==> src/rtl/hub75_pkg.sv <==
// Shared constants and types for the HUB75 panel path.
// Panel geometry, default pixel-word format and the SPI frame receiver state encoding.
// Ports: none (package).
package hub75_pkg;

  // Panel geometry
  localparam int PANEL_COLUMNS        = 64;
  localparam int PANEL_ROWS           = 32;
  localparam int PIXELS_PER_FRAME_DEF = PANEL_COLUMNS * PANEL_ROWS;

  // Pixel word: 4 bits each of R, G, B and a spare nibble
  localparam int BITS_PER_PIXEL_DEF   = 16;

  // Pixel index width; one extra bit on the RAM address selects the buffer half
  localparam int ADDR_WIDTH_DEF       = 11;

  // Frame receiver states
  typedef enum logic [1:0] {
    IDLE    = 2'd0,
    ACTIVE  = 2'd1,
    DISCARD = 2'd2
  } rx_state_t;

  // Width of a counter that must hold the value n itself
  function automatic int count_width(input int n);
    return $clog2(n + 1);
  endfunction

endpackage

==> src/rtl/spi_frame_receiver_if.sv <==
// SPI-in / pixel-RAM-write-out bundle of the frame receiver.
// master: the SPI host side (drives spi_*, observes the write port and frame status).
// slave:  the receiver (samples spi_*, drives wr_*, disp_buf, frame_done, frame_err).
interface spi_frame_receiver_if #(
  parameter int BITS_PER_PIXEL = hub75_pkg::BITS_PER_PIXEL_DEF,
  parameter int ADDR_WIDTH     = hub75_pkg::ADDR_WIDTH_DEF
);

  // SPI side, asynchronous to the system clock
  logic                      spi_clk;
  logic                      spi_mosi;
  logic                      spi_ss;

  // Pixel RAM write port: {write buffer bit, pixel index}
  logic                      wr_en;
  logic [ADDR_WIDTH:0]       wr_addr;
  logic [BITS_PER_PIXEL-1:0] wr_data;

  // Frame status
  logic                      disp_buf;
  logic                      frame_done;
  logic                      frame_err;

  modport master (
    output spi_clk, spi_mosi, spi_ss,
    input  wr_en, wr_addr, wr_data, disp_buf, frame_done, frame_err
  );

  modport slave (
    input  spi_clk, spi_mosi, spi_ss,
    output wr_en, wr_addr, wr_data, disp_buf, frame_done, frame_err
  );

endinterface

==> src/rtl/sync_edge.sv <==
// 2-FF synchroniser plus history flop; gives the synchronised level and single-cycle rise/fall.
// Latency: a change present before clk edge N shows on level/rise/fall after edge N+1.
// Backpressure: none, free-running.
// Ports: clk, n_reset (sync, active low), din (async in), level, rise, fall.
module sync_edge #(
  parameter logic RESET_VAL = 1'b0
) (
  input  logic clk,
  input  logic n_reset,
  input  logic din,
  output logic level,
  output logic rise,
  output logic fall
);

  logic meta;
  logic sync;
  logic hist;

  always_ff @(posedge clk) begin
    if (!n_reset) begin
      meta <= RESET_VAL;
      sync <= RESET_VAL;
      hist <= RESET_VAL;
    end else begin
      meta <= din;
      sync <= meta;
      hist <= sync;
    end
  end

  assign level = sync;
  assign rise  = sync & ~hist;
  assign fall  = ~sync & hist;

endmodule

==> src/rtl/spi_frame_receiver.sv <==
// SPI (mode 0, MSB first, ss active low) pixel-frame receiver writing into a double-buffered RAM.
// Latency: wr_en is visible after clk edge N+3 when the last bit's spi_clk rise precedes edge N.
// Backpressure: none; the RAM accepts every strobe, spi_clk must be <= clk/4.
// Ports: clk, n_reset (sync, active low), bus (spi_frame_receiver_if.slave).
module spi_frame_receiver
  import hub75_pkg::*;
#(
  parameter int BITS_PER_PIXEL   = BITS_PER_PIXEL_DEF,
  parameter int PIXELS_PER_FRAME = PIXELS_PER_FRAME_DEF,
  parameter int ADDR_WIDTH       = ADDR_WIDTH_DEF
) (
  input  logic                  clk,
  input  logic                  n_reset,
  spi_frame_receiver_if.slave   bus
);

  localparam int CNT_W = count_width(BITS_PER_PIXEL);
  localparam int PIX_W = ADDR_WIDTH + 1;

  localparam logic [CNT_W-1:0] BIT_FULL = CNT_W'(BITS_PER_PIXEL);
  localparam logic [PIX_W-1:0] PIX_FULL = PIX_W'(PIXELS_PER_FRAME);

  // ---------------------------------------------------------------------------
  // Input conditioning: equal-depth synchronisers keep MOSI aligned with the
  // detected spi_clk edge.
  // ---------------------------------------------------------------------------
  logic sclk_rise;
  logic sclk_level_unused;
  logic sclk_fall_unused;
  logic mosi_level;
  logic mosi_rise_unused;
  logic mosi_fall_unused;
  logic ss_rise;
  logic ss_fall;
  logic ss_level_unused;

  sync_edge #(.RESET_VAL(1'b0)) u_sync_sclk (
    .clk     (clk),
    .n_reset (n_reset),
    .din     (bus.spi_clk),
    .level   (sclk_level_unused),
    .rise    (sclk_rise),
    .fall    (sclk_fall_unused)
  );

  sync_edge #(.RESET_VAL(1'b0)) u_sync_mosi (
    .clk     (clk),
    .n_reset (n_reset),
    .din     (bus.spi_mosi),
    .level   (mosi_level),
    .rise    (mosi_rise_unused),
    .fall    (mosi_fall_unused)
  );

  // ss resets to the asserted (low) level: if ss is already low when reset
  // releases no falling edge is seen, so a frame only starts after ss has
  // gone high and low again. A release with ss high yields a rise that IDLE
  // ignores.
  sync_edge #(.RESET_VAL(1'b0)) u_sync_ss (
    .clk     (clk),
    .n_reset (n_reset),
    .din     (bus.spi_ss),
    .level   (ss_level_unused),
    .rise    (ss_rise),
    .fall    (ss_fall)
  );

  // ---------------------------------------------------------------------------
  // Frame state machine
  // ---------------------------------------------------------------------------
  rx_state_t                 state;
  logic [CNT_W-1:0]          bit_cnt;
  logic [PIX_W-1:0]          pix_idx;
  logic [BITS_PER_PIXEL-1:0] shift_reg;

  logic                      wr_en_q;
  logic [ADDR_WIDTH:0]       wr_addr_q;
  logic [BITS_PER_PIXEL-1:0] wr_data_q;
  logic                      disp_buf_q;
  logic                      frame_done_q;
  logic                      frame_err_q;

  always_ff @(posedge clk) begin
    if (!n_reset) begin
      state        <= IDLE;
      bit_cnt      <= '0;
      pix_idx      <= '0;
      shift_reg    <= '0;
      wr_en_q      <= 1'b0;
      wr_addr_q    <= '0;
      wr_data_q    <= '0;
      disp_buf_q   <= 1'b0;
      frame_done_q <= 1'b0;
      frame_err_q  <= 1'b0;
    end else begin
      // Strobes last one cycle; address and data hold between strobes.
      wr_en_q      <= 1'b0;
      frame_done_q <= 1'b0;
      frame_err_q  <= 1'b0;

      case (state)
        IDLE: begin
          if (ss_fall) begin
            bit_cnt <= '0;
            pix_idx <= '0;
            state   <= ACTIVE;
          end
        end

        ACTIVE: begin
          if (ss_rise) begin
            // ss rise takes priority over a coincident spi_clk rise; that bit
            // is dropped.
            if (pix_idx == PIX_FULL && bit_cnt == '0) begin
              disp_buf_q   <= ~disp_buf_q;
              frame_done_q <= 1'b1;
            end else begin
              frame_err_q  <= 1'b1;
            end
            state <= IDLE;
          end else if (bit_cnt == BIT_FULL) begin
            // Word completed on the previous cycle's shift; commit it now.
            bit_cnt <= '0;
            if (pix_idx == PIX_FULL) begin
              // One word too many: the frame can no longer be accepted.
              state <= DISCARD;
            end else begin
              wr_en_q   <= 1'b1;
              wr_data_q <= shift_reg;
              wr_addr_q <= {~disp_buf_q, pix_idx[ADDR_WIDTH-1:0]};
              pix_idx   <= pix_idx + 1'b1;
            end
          end else if (sclk_rise) begin
            shift_reg <= {shift_reg[BITS_PER_PIXEL-2:0], mosi_level};
            bit_cnt   <= bit_cnt + 1'b1;
          end
        end

        DISCARD: begin
          if (ss_rise) begin
            frame_err_q <= 1'b1;
            state       <= IDLE;
          end
        end

        default: state <= IDLE;
      endcase
    end
  end

  assign bus.wr_en      = wr_en_q;
  assign bus.wr_addr    = wr_addr_q;
  assign bus.wr_data    = wr_data_q;
  assign bus.disp_buf   = disp_buf_q;
  assign bus.frame_done = frame_done_q;
  assign bus.frame_err  = frame_err_q;

endmodule
==> src/flat_wrapper.sv <==
// flat-port wrapper written by rule: the top's interface ports become plain ports
module spi_frame_receiver_flat import hub75_pkg::*;
#(
  parameter int BITS_PER_PIXEL   = BITS_PER_PIXEL_DEF,
  parameter int PIXELS_PER_FRAME = PIXELS_PER_FRAME_DEF,
  parameter int ADDR_WIDTH       = ADDR_WIDTH_DEF
)
  (clk, n_reset, bus_spi_clk, bus_spi_mosi, bus_spi_ss, bus_wr_en, bus_wr_addr, bus_wr_data, bus_disp_buf, bus_frame_done, bus_frame_err);
  spi_frame_receiver_if #(.BITS_PER_PIXEL(BITS_PER_PIXEL), .ADDR_WIDTH(ADDR_WIDTH)) bus_i ();
  input  logic clk;
  input  logic n_reset;
  input wire logic [$bits(bus_i.spi_clk)-1:0] bus_spi_clk;
  input wire logic [$bits(bus_i.spi_mosi)-1:0] bus_spi_mosi;
  input wire logic [$bits(bus_i.spi_ss)-1:0] bus_spi_ss;
  output wire logic [$bits(bus_i.wr_en)-1:0] bus_wr_en;
  output wire logic [$bits(bus_i.wr_addr)-1:0] bus_wr_addr;
  output wire logic [$bits(bus_i.wr_data)-1:0] bus_wr_data;
  output wire logic [$bits(bus_i.disp_buf)-1:0] bus_disp_buf;
  output wire logic [$bits(bus_i.frame_done)-1:0] bus_frame_done;
  output wire logic [$bits(bus_i.frame_err)-1:0] bus_frame_err;
  assign bus_i.spi_clk = bus_spi_clk;
  assign bus_i.spi_mosi = bus_spi_mosi;
  assign bus_i.spi_ss = bus_spi_ss;
  assign bus_wr_en = bus_i.wr_en;
  assign bus_wr_addr = bus_i.wr_addr;
  assign bus_wr_data = bus_i.wr_data;
  assign bus_disp_buf = bus_i.disp_buf;
  assign bus_frame_done = bus_i.frame_done;
  assign bus_frame_err = bus_i.frame_err;
  spi_frame_receiver #(.BITS_PER_PIXEL(BITS_PER_PIXEL), .PIXELS_PER_FRAME(PIXELS_PER_FRAME), .ADDR_WIDTH(ADDR_WIDTH)) u_core (.clk(clk), .n_reset(n_reset), .bus(bus_i));
endmodule
==> config.mk <==
export PLATFORM = asap7
export DESIGN_NAME = spi_frame_receiver_flat
export DESIGN_NICKNAME = d
export VERILOG_FILES = /design/src/rtl/hub75_pkg.sv /design/src/rtl/spi_frame_receiver_if.sv /design/src/rtl/sync_edge.sv /design/src/rtl/spi_frame_receiver.sv /design/src/flat_wrapper.sv
export SDC_FILE = /design/constraint.sdc
export NUM_CORES = 1
export LEC_CHECK = 0
export ABC_CLOCK_PERIOD_IN_PS = 519
export BUFFER_PORTS_ARGS = -buffer_cell BUFx2_ASAP7_75t_R
export CAP_MARGIN = 15
export CORE_AREA = 1 1 10.4 11.5
export CORNER = WC
export DETAILED_ROUTE_END_ITERATION = 8
export DIE_AREA = 0 0 11.4 12.5
export PLACE_DENSITY = 0.78
export SYNTH_ARGS = -nofsm -noshare
export SYNTH_HDL_FRONTEND = slang
export SYNTH_SLANG_ARGS = --single-unit
export TNS_END_PERCENT = 30
==> constraint.sdc <==
# times in ps, capacitances in fF
create_clock -name clk -period 519 [get_ports clk]
set_clock_uncertainty 20 [all_clocks]
set_input_delay 77.85 -clock clk [delete_from_list [all_inputs] [get_ports clk]]
set_output_delay 77.85 -clock clk [all_outputs]
set_load 5 [all_outputs]
==> summary.md, run 1 <==
| Metric | Value |
|---|---|
| Comb power frac | `0.037` |
| CP Capture Type | `flip-flop` |
| Reg2reg path depth | `6` |
| Syn. warnings | `1` |
| Worst reg2reg path endpoint | `u_core.bus.wr_data[9]$_SDFFE_PN0P_` |
| Predominant post-synthesis flop cell | `DFFHQNx1` |
| Clk slew on worst S/H paths | `between 50 and 60 ps` |
| Most instantiated cells after synthesis | `75 x DFFHQNx1, 70 x INVx1, 50 x OA211x2` |
| Worst-skew pair later-pin latency | `98 ps` |
| DRC errors left | `0` |
| Port-buffer cells | `36` |
| Filler cell count | `504` |
| Outcome | `finished clean` |
| Startpoint Class | `flip-flop` |
| Clk sinks | `75` |
| Clock Tree Root | `BUFx2` |
| Crit Reg-Reg Startpoint | `u_core.bit_cnt[1]$_SDFFE_PN0P_` |
| Flop2flop setup slack | `approximately 32 ps` |
| Worst-margin pin slew | `~170 ps` |
| Endpoints failing hold | `0` |
| Post-synth ARST share | `0` |
| WS Path Type | `reg -> reg` |
| Worst Hold Path EP | `u_core.bit_cnt[2]$_SDFFE_PN0P_` |
| Cts bufs inserted | `9` |
| N_diodes | `0` |
| Pin count of the biggest net entering global routing | `40` |
| CTS tree | `built` |
| Die X | `roughly 11 um` |
| Setup Viol. Count Final | `0` |
| ANT nets after route | `0` |
| First-pass GRT wire length | `1230 um` |
| Sequential Power Share | `0.584` |
| Layout cell share with drive strength beyond 1 | `0.384` |
| 1st-pass router iterations | `3` |
| VDD IR max | `1.73 mV` |
| Worst Hold Depth | `2` |
| CP required | `575 ps` |
| CTS H-Tree Depth | `3` |
| Core footprint | `approximately 96 um^2` |
| Layout Area Growth over Synthesis | `5.07%` |
| Switching power | `0.0532 mW` |
| TNS Setup | `0 ps` |
| Vias in the first global route | `2,904` |
| Initial DRC Count | `134` |
| Placed insts | `about 480` |
| Most numerous cell in the Yosys netlist | `DFFHQNx1` |
| DR vias | `about 3,200` |
| Top area cells in the synthesized netlist | `DFFHQNx1 42%, OA211x2 11%, NAND2x1 8.1%, BUFx2 5.9%, INVx1 5.9%` |
| RePlAce Congestion | `0.505` |
| Average routed wire per standard cell | `1.44 um` |
| Cell Area, Synth | `about 52 um^2` |
| Initial Util | `0.543` |
| WHS | `about 22 ps` |
| Detailed Route WL | `721 um` |
| Final net count | `between 400 and 500` |
| Seq/Total Area, Yosys | `0.421` |
| Gr usage total | `0.0649` |
| Pins Over Slew Limit | `0` |
| Mapped Nets | `426` |
| LEAKAGE | `about 800 nW` |
| Synth unique cells | `34` |
| Final Non-Filler Cells | `500` |
| Final Critical Period | `487 ps` |
| Synthesized area per cell | `0.124 um^2` |
| RSZ-0062 raised after global routing | `false` |
| Die Area | `143 um^2` |
| Clock power frac | `0.379` |
| CP max FO | `32` |
| Worst rel slew slack | `0.467` |
| Pwr dens | `roughly 4200 nW/um^2` |
| Crit path DAT | `543 ps` |
| Rows | `38` |
| I/O pin cnt | `37` |
| Period utilisation layout | `0.939` |
| Max-cap violations | `0` |
| Start point of the worst hold path | `n_reset` |
| Cell taking the most area after synthesis | `DFFHQNx1` |
| Via-to-Cell Ratio | `around 6.3` |
| Share of the synthesized area in the top cell type | `0.421` |
| Hpwl dp | `505 um` |
| Die Ht | `roughly 13 um` |
| Number of synthesized register bits | `75` |
| Gr ovfl total | `0` |
| Fmax | `2050 MHz` |
| Cells after Synth | `421` |
| Switching Share | `0.230` |
| Max clock buf depth | `2` |
| Hold Crit Class | `in -> reg` |
| Internal power | `0.178 mW` |
-- logic make-up (layout without fill, tap and decap cells) --
family / Yosys count / count (layout) / synth area share
buf+inv: 141 / 144 / 0.169
flops: 75 / 75 / 0.421
simple gates: 120 / 120 / 0.220
compound gates: 84 / 84 / 0.188
xor+xnor: 1 / 1 / 0.00308
-- through the flow --
step	utilization	total power, mW	setup WS [ps]	area (um^2)
detailed placement	0.548	0.149	41.5	52.5
global route	0.570	0.238	24.7	54.6
floorplan	-	0.149	45.6	52.0
finish	0.570	0.232	31.9	54.6
global placement	0.548	0.149	46.6	52.5
CTS	0.570	0.233	36.8	54.6
-- cells in the final DEF (no fill, tap or decap), drive strengths merged, types with 2 or more instances in the layout --
cell type / netlist / layout
AND2: 16 / 16
AND3: 7 / 7
AND4: 7 / 7
AND5: 5 / 5
AO21: 6 / 6
AOI21: 4 / 4
BUF: 70 / 69
DFFHQN: 75 / 75
INV: 71 / 75
NAND2: 48 / 48
NOR2: 16 / 16
OA21: 12 / 12
OA211: 50 / 50
OAI21: 7 / 7
OR2: 2 / 2
OR3: 6 / 6
OR4: 8 / 8
OR5: 3 / 3
-- worst max path at each step --
stage | start | end | slack [ps]
floorplan | u_core.pix_idx[0]$_SDFFE_PN0P_ | u_core.bus.wr_addr[11]$_SDFFE_PN0P_ | 46
global placement | u_core.pix_idx[1]$_SDFFE_PN0P_ | u_core.pix_idx[11]$_SDFFE_PN0P_ | 47
detailed placement | u_core.pix_idx[1]$_SDFFE_PN0P_ | u_core.pix_idx[11]$_SDFFE_PN0P_ | 42
CTS | u_core.pix_idx[3]$_SDFFE_PN0P_ | u_core.pix_idx[11]$_SDFFE_PN0P_ | 37
global route | u_core.pix_idx[3]$_SDFFE_PN0P_ | u_core.pix_idx[11]$_SDFFE_PN0P_ | 25
finish | u_core.bit_cnt[1]$_SDFFE_PN0P_ | u_core.bus.wr_data[9]$_SDFFE_PN0P_ | 32
-- power by group through the flow --
stage	clock network, mW	registers [mW]	logic, mW
detailed placement	0	0.141	0.00797
finish	0.0878	0.135	0.00853
global placement	0	0.141	0.00789
floorplan	0	0.141	0.00767
global route	0.0937	0.135	0.00901
CTS	0.0891	0.135	0.00856
-- per-layer routing --
metal | wire length, um | vias up | global-route usage
M1 | - | 1330 | -
M2 | 309 | 1660 | 0.149
M3 | 337 | 142 | 0.122
M4 | 42 | 32 | 0.0160
M5 | 32 | 0 | 0.0320
M6 | 0 | 0 | 0
M7 | 0 | - | 0
-- critical path, cell delays in order, from the launching register on --
cell and delay, ps:
DFFHQNx1 110, AND4x2 78, NAND2x1 35, OR4x2 76
BUFx5 63, NAND2x1 28, OA211x2 42
-- layout make-up --
cell class	instances	area (um^2)	area share
clock buffer	12	1.37	0.0251
tap	76	2.22	0.0406
timing repair buffer	57	4.39	0.0803
multi-input combinational	205	21.3	0.390
inverter	71	3.12	0.0571
sequential	75	21.9	0.400
clock inverter	4	0.350	0.00640
-- timing repair --
action,4_1_cts,5_1_grt
hold buffers,6,0
gates resized for setup,0,0
hold endpoints to repair,3,0
setup buffers,0,0
Note: power is estimated with default switching activity, not from simulation.
==> run 2, diff against run 1 <==
ABC_AREA = 1   (was unset)
CORE_AREA = 1 1 10.9 12   (was 1 1 10.4 11.5)
DIE_AREA = 0 0 11.9 13   (was 0 0 11.4 12.5)
PLACE_DENSITY = 0.77   (was 0.78)
==> summary.md, run 2 <==
| Metric | Value |
|---|---|
| Pins Over Slew Limit | `0 (unchanged)` |
| Clk sinks | `75 (unchanged)` |
| Average routed wire per standard cell | `1.54 um (was 1.44 um)` |
| Synthesized area per cell | `0.125 um^2 (was 0.124 um^2)` |
| Port-buffer cells | `36 (unchanged)` |
| M4 wire len | `55 um (was 42 um)` |
| Rows | `40 (was 38)` |
| Cells after Synth | `457 (was 421)` |
| CP required | `565 ps (was 575 ps)` |
| TNS Setup | `0 ps (unchanged)` |
| Initial DRC Count | `66 (was 134)` |
| Via-to-Cell Ratio | `6.18 (was 6.33)` |
| 1st-pass router iterations | `3 (unchanged)` |
| Cell class contributing the biggest share of worst-path delay | `simple AND/OR/NAND/NOR gates (unchanged)` |
| ANT nets after route | `0 (unchanged)` |
| CP max FO | `28 (was 32)` |
| M3 Routed Length | `444 um (was 337 um)` |
| Cell taking the most area after synthesis | `DFFHQNx1 (unchanged)` |
| Most instantiated cells after synthesis | `76 x INVx1, 75 x DFFHQNx1, 65 x AOI21x1 (was 75 x DFFHQNx1, 70 x INVx1, 50 x OA211x2)` |
| Crit-path max cell delay | `94 ps (was 110 ps)` |
| Commonest non-fill, non-tap cells in the layout | `75 x INVx1, 75 x DFFHQNx1, 65 x AOI21x1, 63 x NAND2x1, 44 x BUFx2 (was 75 x DFFHQNx1, 70 x INVx1, 63 x BUFx2, 50 x OA211x2, 48 x NAND2x1)` |
| Cts bufs inserted | `9 (unchanged)` |
| RePlAce Congestion | `0.528 (was 0.505)` |
| First-pass GRT wire length | `1530 um (was 1230 um)` |
| Post-synth ARST share | `0 (unchanged)` |
| WS Path Type | `reg -> reg (unchanged)` |
| Mapped Nets | `462 (was 426)` |
| Pwr Total | `0.273 mW (was 0.232 mW)` |
| Die Area | `155 um^2 (was 143 um^2)` |
| CTS tree | `built (unchanged)` |
| Worst-margin pin slew | `213 ps (was 171 ps)` |
| Die Ht | `13 um (was 12.5 um)` |
| Final Critical Period | `467 ps (was 487 ps)` |
| Layout Area Growth over Synthesis | `9.38% (was 5.07%)` |
| Detailed Route WL | `887 um (was 721 um)` |
| Layout cell share with drive strength beyond 1 | `0.232 (was 0.384)` |
| LEAKAGE | `790 nW (was 787 nW)` |
| Synth unique cells | `28 (was 34)` |
| Vias in the first global route | `3,501 (was 2,904)` |
| Crit path DAT | `513 ps (was 543 ps)` |
| DRT M2 WL | `361 um (was 309 um)` |
| Initial Util | `0.537 (was 0.543)` |
| Final net count | `496 (was 424)` |
| CP max-delay cell | `DFFHQNx1 (unchanged)` |
| Endpoints failing hold | `0 (unchanged)` |
| Worst-skew pair later-pin latency | `92 ps (was 98 ps)` |
| Startpoint Class | `flip-flop (unchanged)` |
| Hpwl dp | `655 um (was 505 um)` |
| Worst rel slew slack | `0.333 (was 0.467)` |
| CTS H-Tree Depth | `3 (unchanged)` |
| Max clock buf depth | `2 (unchanged)` |
| Critical path, cell by cell | `INVx2 > NAND2x2 > NOR2x2 > BUFx2 > AND2x4 > NAND2x1 > AOI21x1 (was AND4x2 > NAND2x1 > OR4x2 > BUFx5 > NAND2x1 > OA211x2)` |
| Gr usage total | `0.0766 (was 0.0649)` |
| Pwr dens | `4370 nW/um^2 (was 4240 nW/um^2)` |
| VDD IR max | `1.94 mV (was 1.73 mV)` |
| Share of the synthesized area in the top cell type | `0.384 (was 0.421)` |
| Start point of the worst hold path | `n_reset (unchanged)` |
| Predominant post-synthesis flop cell | `DFFHQNx1 (unchanged)` |
| CP Capture Type | `flip-flop (unchanged)` |
| Fmax | `2140 MHz (was 2050 MHz)` |
| Crit Reg-Reg Startpoint | `u_core.state[0]$_SDFFE_PN0P_ (was u_core.bit_cnt[1]$_SDFFE_PN0P_)` |
| DR vias | `3,558 (was 3,164)` |
| Clock Tree Root | `BUFx4 (was BUFx2)` |
| Period utilisation layout | `0.900 (was 0.939)` |
| Setup Viol. Count Final | `0 (unchanged)` |
| Most numerous cell in the Yosys netlist | `INVx1 (was DFFHQNx1)` |
| Top area cells in the synthesized netlist | `DFFHQNx1 38%, AOI21x1 13%, NAND2x1 9.7%, NOR2x1 6.1%, INVx1 5.8% (was DFFHQNx1 42%, OA211x2 11%, NAND2x1 8.1%, BUFx2 5.9%, INVx1 5.9%)` |
| Cell Area, Synth | `57.0 um^2 (was 52.0 um^2)` |
| Pin count of the biggest net entering global routing | `34 (was 40)` |
| Gr ovfl total | `0 (unchanged)` |
| I/O pin cnt | `37 (unchanged)` |
| Seq/Total Area, Yosys | `0.384 (was 0.421)` |
| Hold Crit Class | `in -> reg (unchanged)` |
| RSZ-0062 raised after global routing | `false (unchanged)` |
| N_diodes | `0 (unchanged)` |
| Outcome | `finished clean (unchanged)` |
| Number of synthesized register bits | `75 (unchanged)` |
| Die X | `11.9 um (was 11.4 um)` |
| Core footprint | `106 um^2 (was 95.8 um^2)` |
| Max-cap violations | `0 (unchanged)` |
| Clk slew on worst S/H paths | `34 ps (was 59 ps)` |
| CP Buf/Inv Count | `2 (was 1)` |
| DRC errors left | `0 (unchanged)` |
| Worst setup path start | `u_core.state[0]$_SDFFE_PN0P_ (was u_core.bit_cnt[1]$_SDFFE_PN0P_)` |
| Filler cell count | `564 (was 504)` |
| Syn. warnings | `1 (unchanged)` |
| Postcts setup bufs | `0 (unchanged)` |
==> run 2: cell types whose count changed after synthesis, moves of 8 or more <==
cell / change
NOR2x1: +24
OA21x2: +8
BUFx2: -30
BUFx3: -19
AO21x1: +23
OA211x2: -50
NAND2x1: +15
AND2x2: -9
AOI21x1: +61
==> run 2: layout make-up <==
cell class                      count  area [um^2]  area share
Timing Repair Buffer               47         3.63      0.0582
Clock inverter                      2        0.146     0.00234
Tap cell                           80         2.33      0.0374
Clock buffer                       14         1.87      0.0299
Inverter                           80         3.60      0.0577
Sequential cell                    75         21.9       0.351
Multi-Input combinational cell    278         28.9       0.464
==> run 2: power breakdown <==
part	internal, mW	switching (mW)	leakage, nW
Sequential	0.137	0.00188	190
Clock	0.0539	0.0462	35.8
Combinational	0.00970	0.0230	564
Total	0.201	0.0711	790
==> run 2: kinds of logic after synthesis <==
logic type,after synthesis,share of synthesized area
AND/OR/NAND/NOR,145,0.250
flip-flops,75,0.384
buffers and inverters,104,0.109
AO/OA/AOI/OAI,129,0.246
XOR/XNOR,4,0.0113
==> run 2: routing by layer <==
| layer | track usage | vias up | part of all wire |
|---|---|---|---|
| M6 | 0 | 0 | 0 |
| M3 | 0.155 | 128 | 0.50 |
| M1 | - | 1491 | - |
| M7 | 0 | - | 0 |
| M4 | 0.0268 | 34 | 0.062 |
| M5 | 0.0239 | 0 | 0.028 |
| M2 | 0.169 | 1905 | 0.41 |
==> run 2: path summary, 6_finish.rpt <==
path,depth (start not counted),endpoint,slack [ps]
min,3,u_core.bit_cnt[0]$_SDFFE_PN0P_,15
max reg2reg,7,u_core.bus.wr_addr[5]$_SDFFE_PN0P_,52
max,7,u_core.bus.wr_addr[5]$_SDFFE_PN0P_,52
min reg2reg,1,u_core.u_sync_sclk.level$_SDFF_PN0_,49
==> run 2: worst register-to-register path: cells and delay by family (launching register included) <==
family	cells	stage delay, ps
AO/OA/AOI/OAI	1	22
buffers and inverters	2	106
flip-flops	1	94
AND/OR/NAND/NOR	4	200
==> run 2: through the flow <==
| stage | util | hold WS (ps) | cell area, um^2 | cells | setup WS (ps) |
|---|---|---|---|---|---|
| finish | 0.588 | 15.5 | 62.4 | 576 | 52.0 |
| global route | 0.588 | 9.75 | 62.4 | 576 | 36.7 |
| CTS | 0.588 | 14.6 | 62.4 | 576 | 56.8 |
| detailed placement | 0.567 | 52.8 | 60.1 | 557 | 61.2 |
| global placement | 0.567 | 52.2 | 60.1 | 557 | 67.3 |
| floorplan | - | 51.7 | 57.0 | 457 | 102 |
==> run 2: what timing repair did <==
action                    CTS  global route
hold buffers                3             0
hold endpoints to repair    3             0
resized for setup           0             0
==> run 3, diff against run 2 <==
BUFFER_PORTS_ARGS = unset   (was -buffer_cell BUFx2_ASAP7_75t_R)
DONT_BUFFER_PORTS = 1   (was unset)
PLACE_DENSITY = 0.74   (was 0.77)
==> summary.md, run 3 (synthesis gave the netlist of run 2 again) <==
| Metric | Value |
|---|---|
| ANT nets after route | `0 (unchanged)` |
| Port-buffer cells | `0 (was 36)` |
| Outcome | `finished clean (unchanged)` |
| Critical path, cell by cell | `NAND2x2 > NOR2x1 > AND2x4 > AOI21x1 > AND2x4 > NAND2x1 > AOI21x1 (was INVx2 > NAND2x2 > NOR2x2 > BUFx2 > AND2x4 > NAND2x1 > AOI21x1)` |
| Startpoint Class | `flip-flop (unchanged)` |
| CP required | `565 ps (about the same)` |
| Postcts setup bufs | `0 (unchanged)` |
| Worst-margin pin slew | `175 ps (was 213 ps)` |
| Final net count | `467 (was 496)` |
| Clk sinks | `75 (unchanged)` |
| Via-to-Cell Ratio | `6.16 (was 6.18)` |
| Pwr dens | `4280 nW/um^2 (was 4370 nW/um^2)` |
| LEAKAGE | `712 nW (was 790 nW)` |
| Layout cell share with drive strength beyond 1 | `0.184 (was 0.232)` |
| CP max-delay cell | `DFFHQNx1 (unchanged)` |
| Gr ovfl total | `0 (unchanged)` |
| Commonest non-fill, non-tap cells in the layout | `75 x INVx1, 75 x DFFHQNx1, 65 x AOI21x1, 63 x NAND2x1, 40 x NOR2x1 (was 75 x INVx1, 75 x DFFHQNx1, 65 x AOI21x1, 63 x NAND2x1, 44 x BUFx2)` |
| Clk slew on worst S/H paths | `33 ps (was 34 ps)` |
| TNS Setup | `0 ps (unchanged)` |
| RSZ-0062 raised after global routing | `false (unchanged)` |
| Rows | `40 (unchanged)` |
| Max-cap violations | `0 (unchanged)` |
| VDD IR max | `1.63 mV (was 1.94 mV)` |
| I/O pin cnt | `37 (unchanged)` |
| CP Capture Type | `flip-flop (unchanged)` |
| CTS tree | `built (unchanged)` |
| Max clock buf depth | `2 (unchanged)` |
| Die X | `11.9 um (unchanged)` |
| CTS H-Tree Depth | `3 (unchanged)` |
| Crit path DAT | `532 ps (was 513 ps)` |
| Placed insts | `524 (was 557)` |
| Pin count of the biggest net entering global routing | `36 (was 34)` |
| Hold Crit Class | `in -> reg (unchanged)` |
| Hold buffers post-CTS | `7 (was 3)` |
| Final Cell Area | `59.8 um^2 (was 62.4 um^2)` |
| Worst rel slew slack | `0.454 (was 0.333)` |
| Layout Area Growth over Synthesis | `4.88% (was 9.38%)` |
| Endpoints failing hold | `0 (unchanged)` |
| Period utilisation layout | `0.937 (was 0.900)` |
| First-pass GRT wire length | `1470 um (was 1530 um)` |
| Crit-path max cell delay | `117 ps (was 94 ps)` |
| Average routed wire per standard cell | `1.57 um (was 1.54 um)` |
| N_diodes | `0 (unchanged)` |
| Die Ht | `13 um (unchanged)` |
| Gr usage total | `0.0734 (was 0.0766)` |
| Cts bufs inserted | `9 (unchanged)` |
| DRC errors left | `0 (unchanged)` |
| Placed cell area | `57.7 um^2 (was 60.1 um^2)` |
| DR vias | `3,368 (was 3,558)` |
| WS Path Type | `reg -> reg (unchanged)` |
| Core footprint | `106 um^2 (unchanged)` |
| Detailed Route WL | `857 um (was 887 um)` |
| Worst-skew pair later-pin latency | `91 ps (was 92 ps)` |
| Pins Over Slew Limit | `0 (unchanged)` |
| Initial DRC Count | `69 (was 66)` |
| Clock Tree Root | `BUFx4 (unchanged)` |
| Fmax | `2060 MHz (was 2140 MHz)` |
| CP max FO | `28 (unchanged)` |
| 1st-pass router iterations | `4 (was 3)` |
| CTS resizes | `0 (unchanged)` |
| Final Critical Period | `486 ps (was 467 ps)` |
| Die Area | `155 um^2 (unchanged)` |
| Initial Util | `0.537 (unchanged)` |
| Vias in the first global route | `3,372 (was 3,501)` |
| Final Non-Filler Cells | `547 (was 576)` |
| Hpwl dp | `630 um (was 655 um)` |
| Setup Viol. Count Final | `0 (unchanged)` |
| Flop2flop setup slack | `33 ps (was 52 ps)` |
| RePlAce Congestion | `0.529 (was 0.528)` |
[run 3: path summary, 6_finish.rpt]
kind | from | end | cells after the start
setup / recovery | u_core.pix_idx[0]$_SDFFE_PN0P_ | u_core.bus.wr_addr[5]$_SDFFE_PN0P_ | 7
hold / removal | n_reset | u_core.bit_cnt[0]$_SDFFE_PN0P_ | 3
hold reg to reg | u_core.u_sync_mosi.meta$_SDFF_PN0_ | u_core.u_sync_mosi.level$_SDFF_PN0_ | 1
setup reg to reg | u_core.pix_idx[0]$_SDFFE_PN0P_ | u_core.bus.wr_addr[5]$_SDFFE_PN0P_ | 7
[run 3: area by class of cell]
type                    instances  area [um^2]
repair buffers                 18         1.47
fillers                       582         46.3
well taps                      80         2.33
clock inverters                 1       0.0729
multi-input cells             278         28.9
clock buffers                  15         1.53
flip-flops and latches         75         21.9
inverters                      80         3.60
[run 3: power breakdown]
part	internal, mW	switching, mW
logic	0.00984	0.0227
registers	0.137	0.00189
clock network	0.0398	0.0437
total	0.187	0.0683
[run 3: metrics by stage]
step	util	setup WS [ps]	hold WS [ps]	power (mW)
3_3_place_gp	0.544	40.8	52.4	0.177
4_1_cts	0.563	33.3	11.7	0.257
6_report	0.563	32.5	12.0	0.256
3_5_place_dp	0.544	35.5	52.1	0.177
2_1_floorplan	-	102	51.7	0.175
5_1_grt	0.563	14.0	9.68	0.264
[run 3: worst max-delay path, delay by kind of cell (launching register included)]
kind            cells  cell delay [ps]
flops               1              117
compound gates      2               80
simple gates        5              231
[run 3: metal layers]
metal | global-route usage | wire length [um] | vias to the layer above
M6 | 0 | 0 | 0
M5 | 0.0225 | 26 | 0
M1 | - | - | 1433
M3 | 0.154 | 437 | 98
M7 | 0 | 0 | -
M4 | 0.0233 | 54 | 34
M2 | 0.158 | 339 | 1803
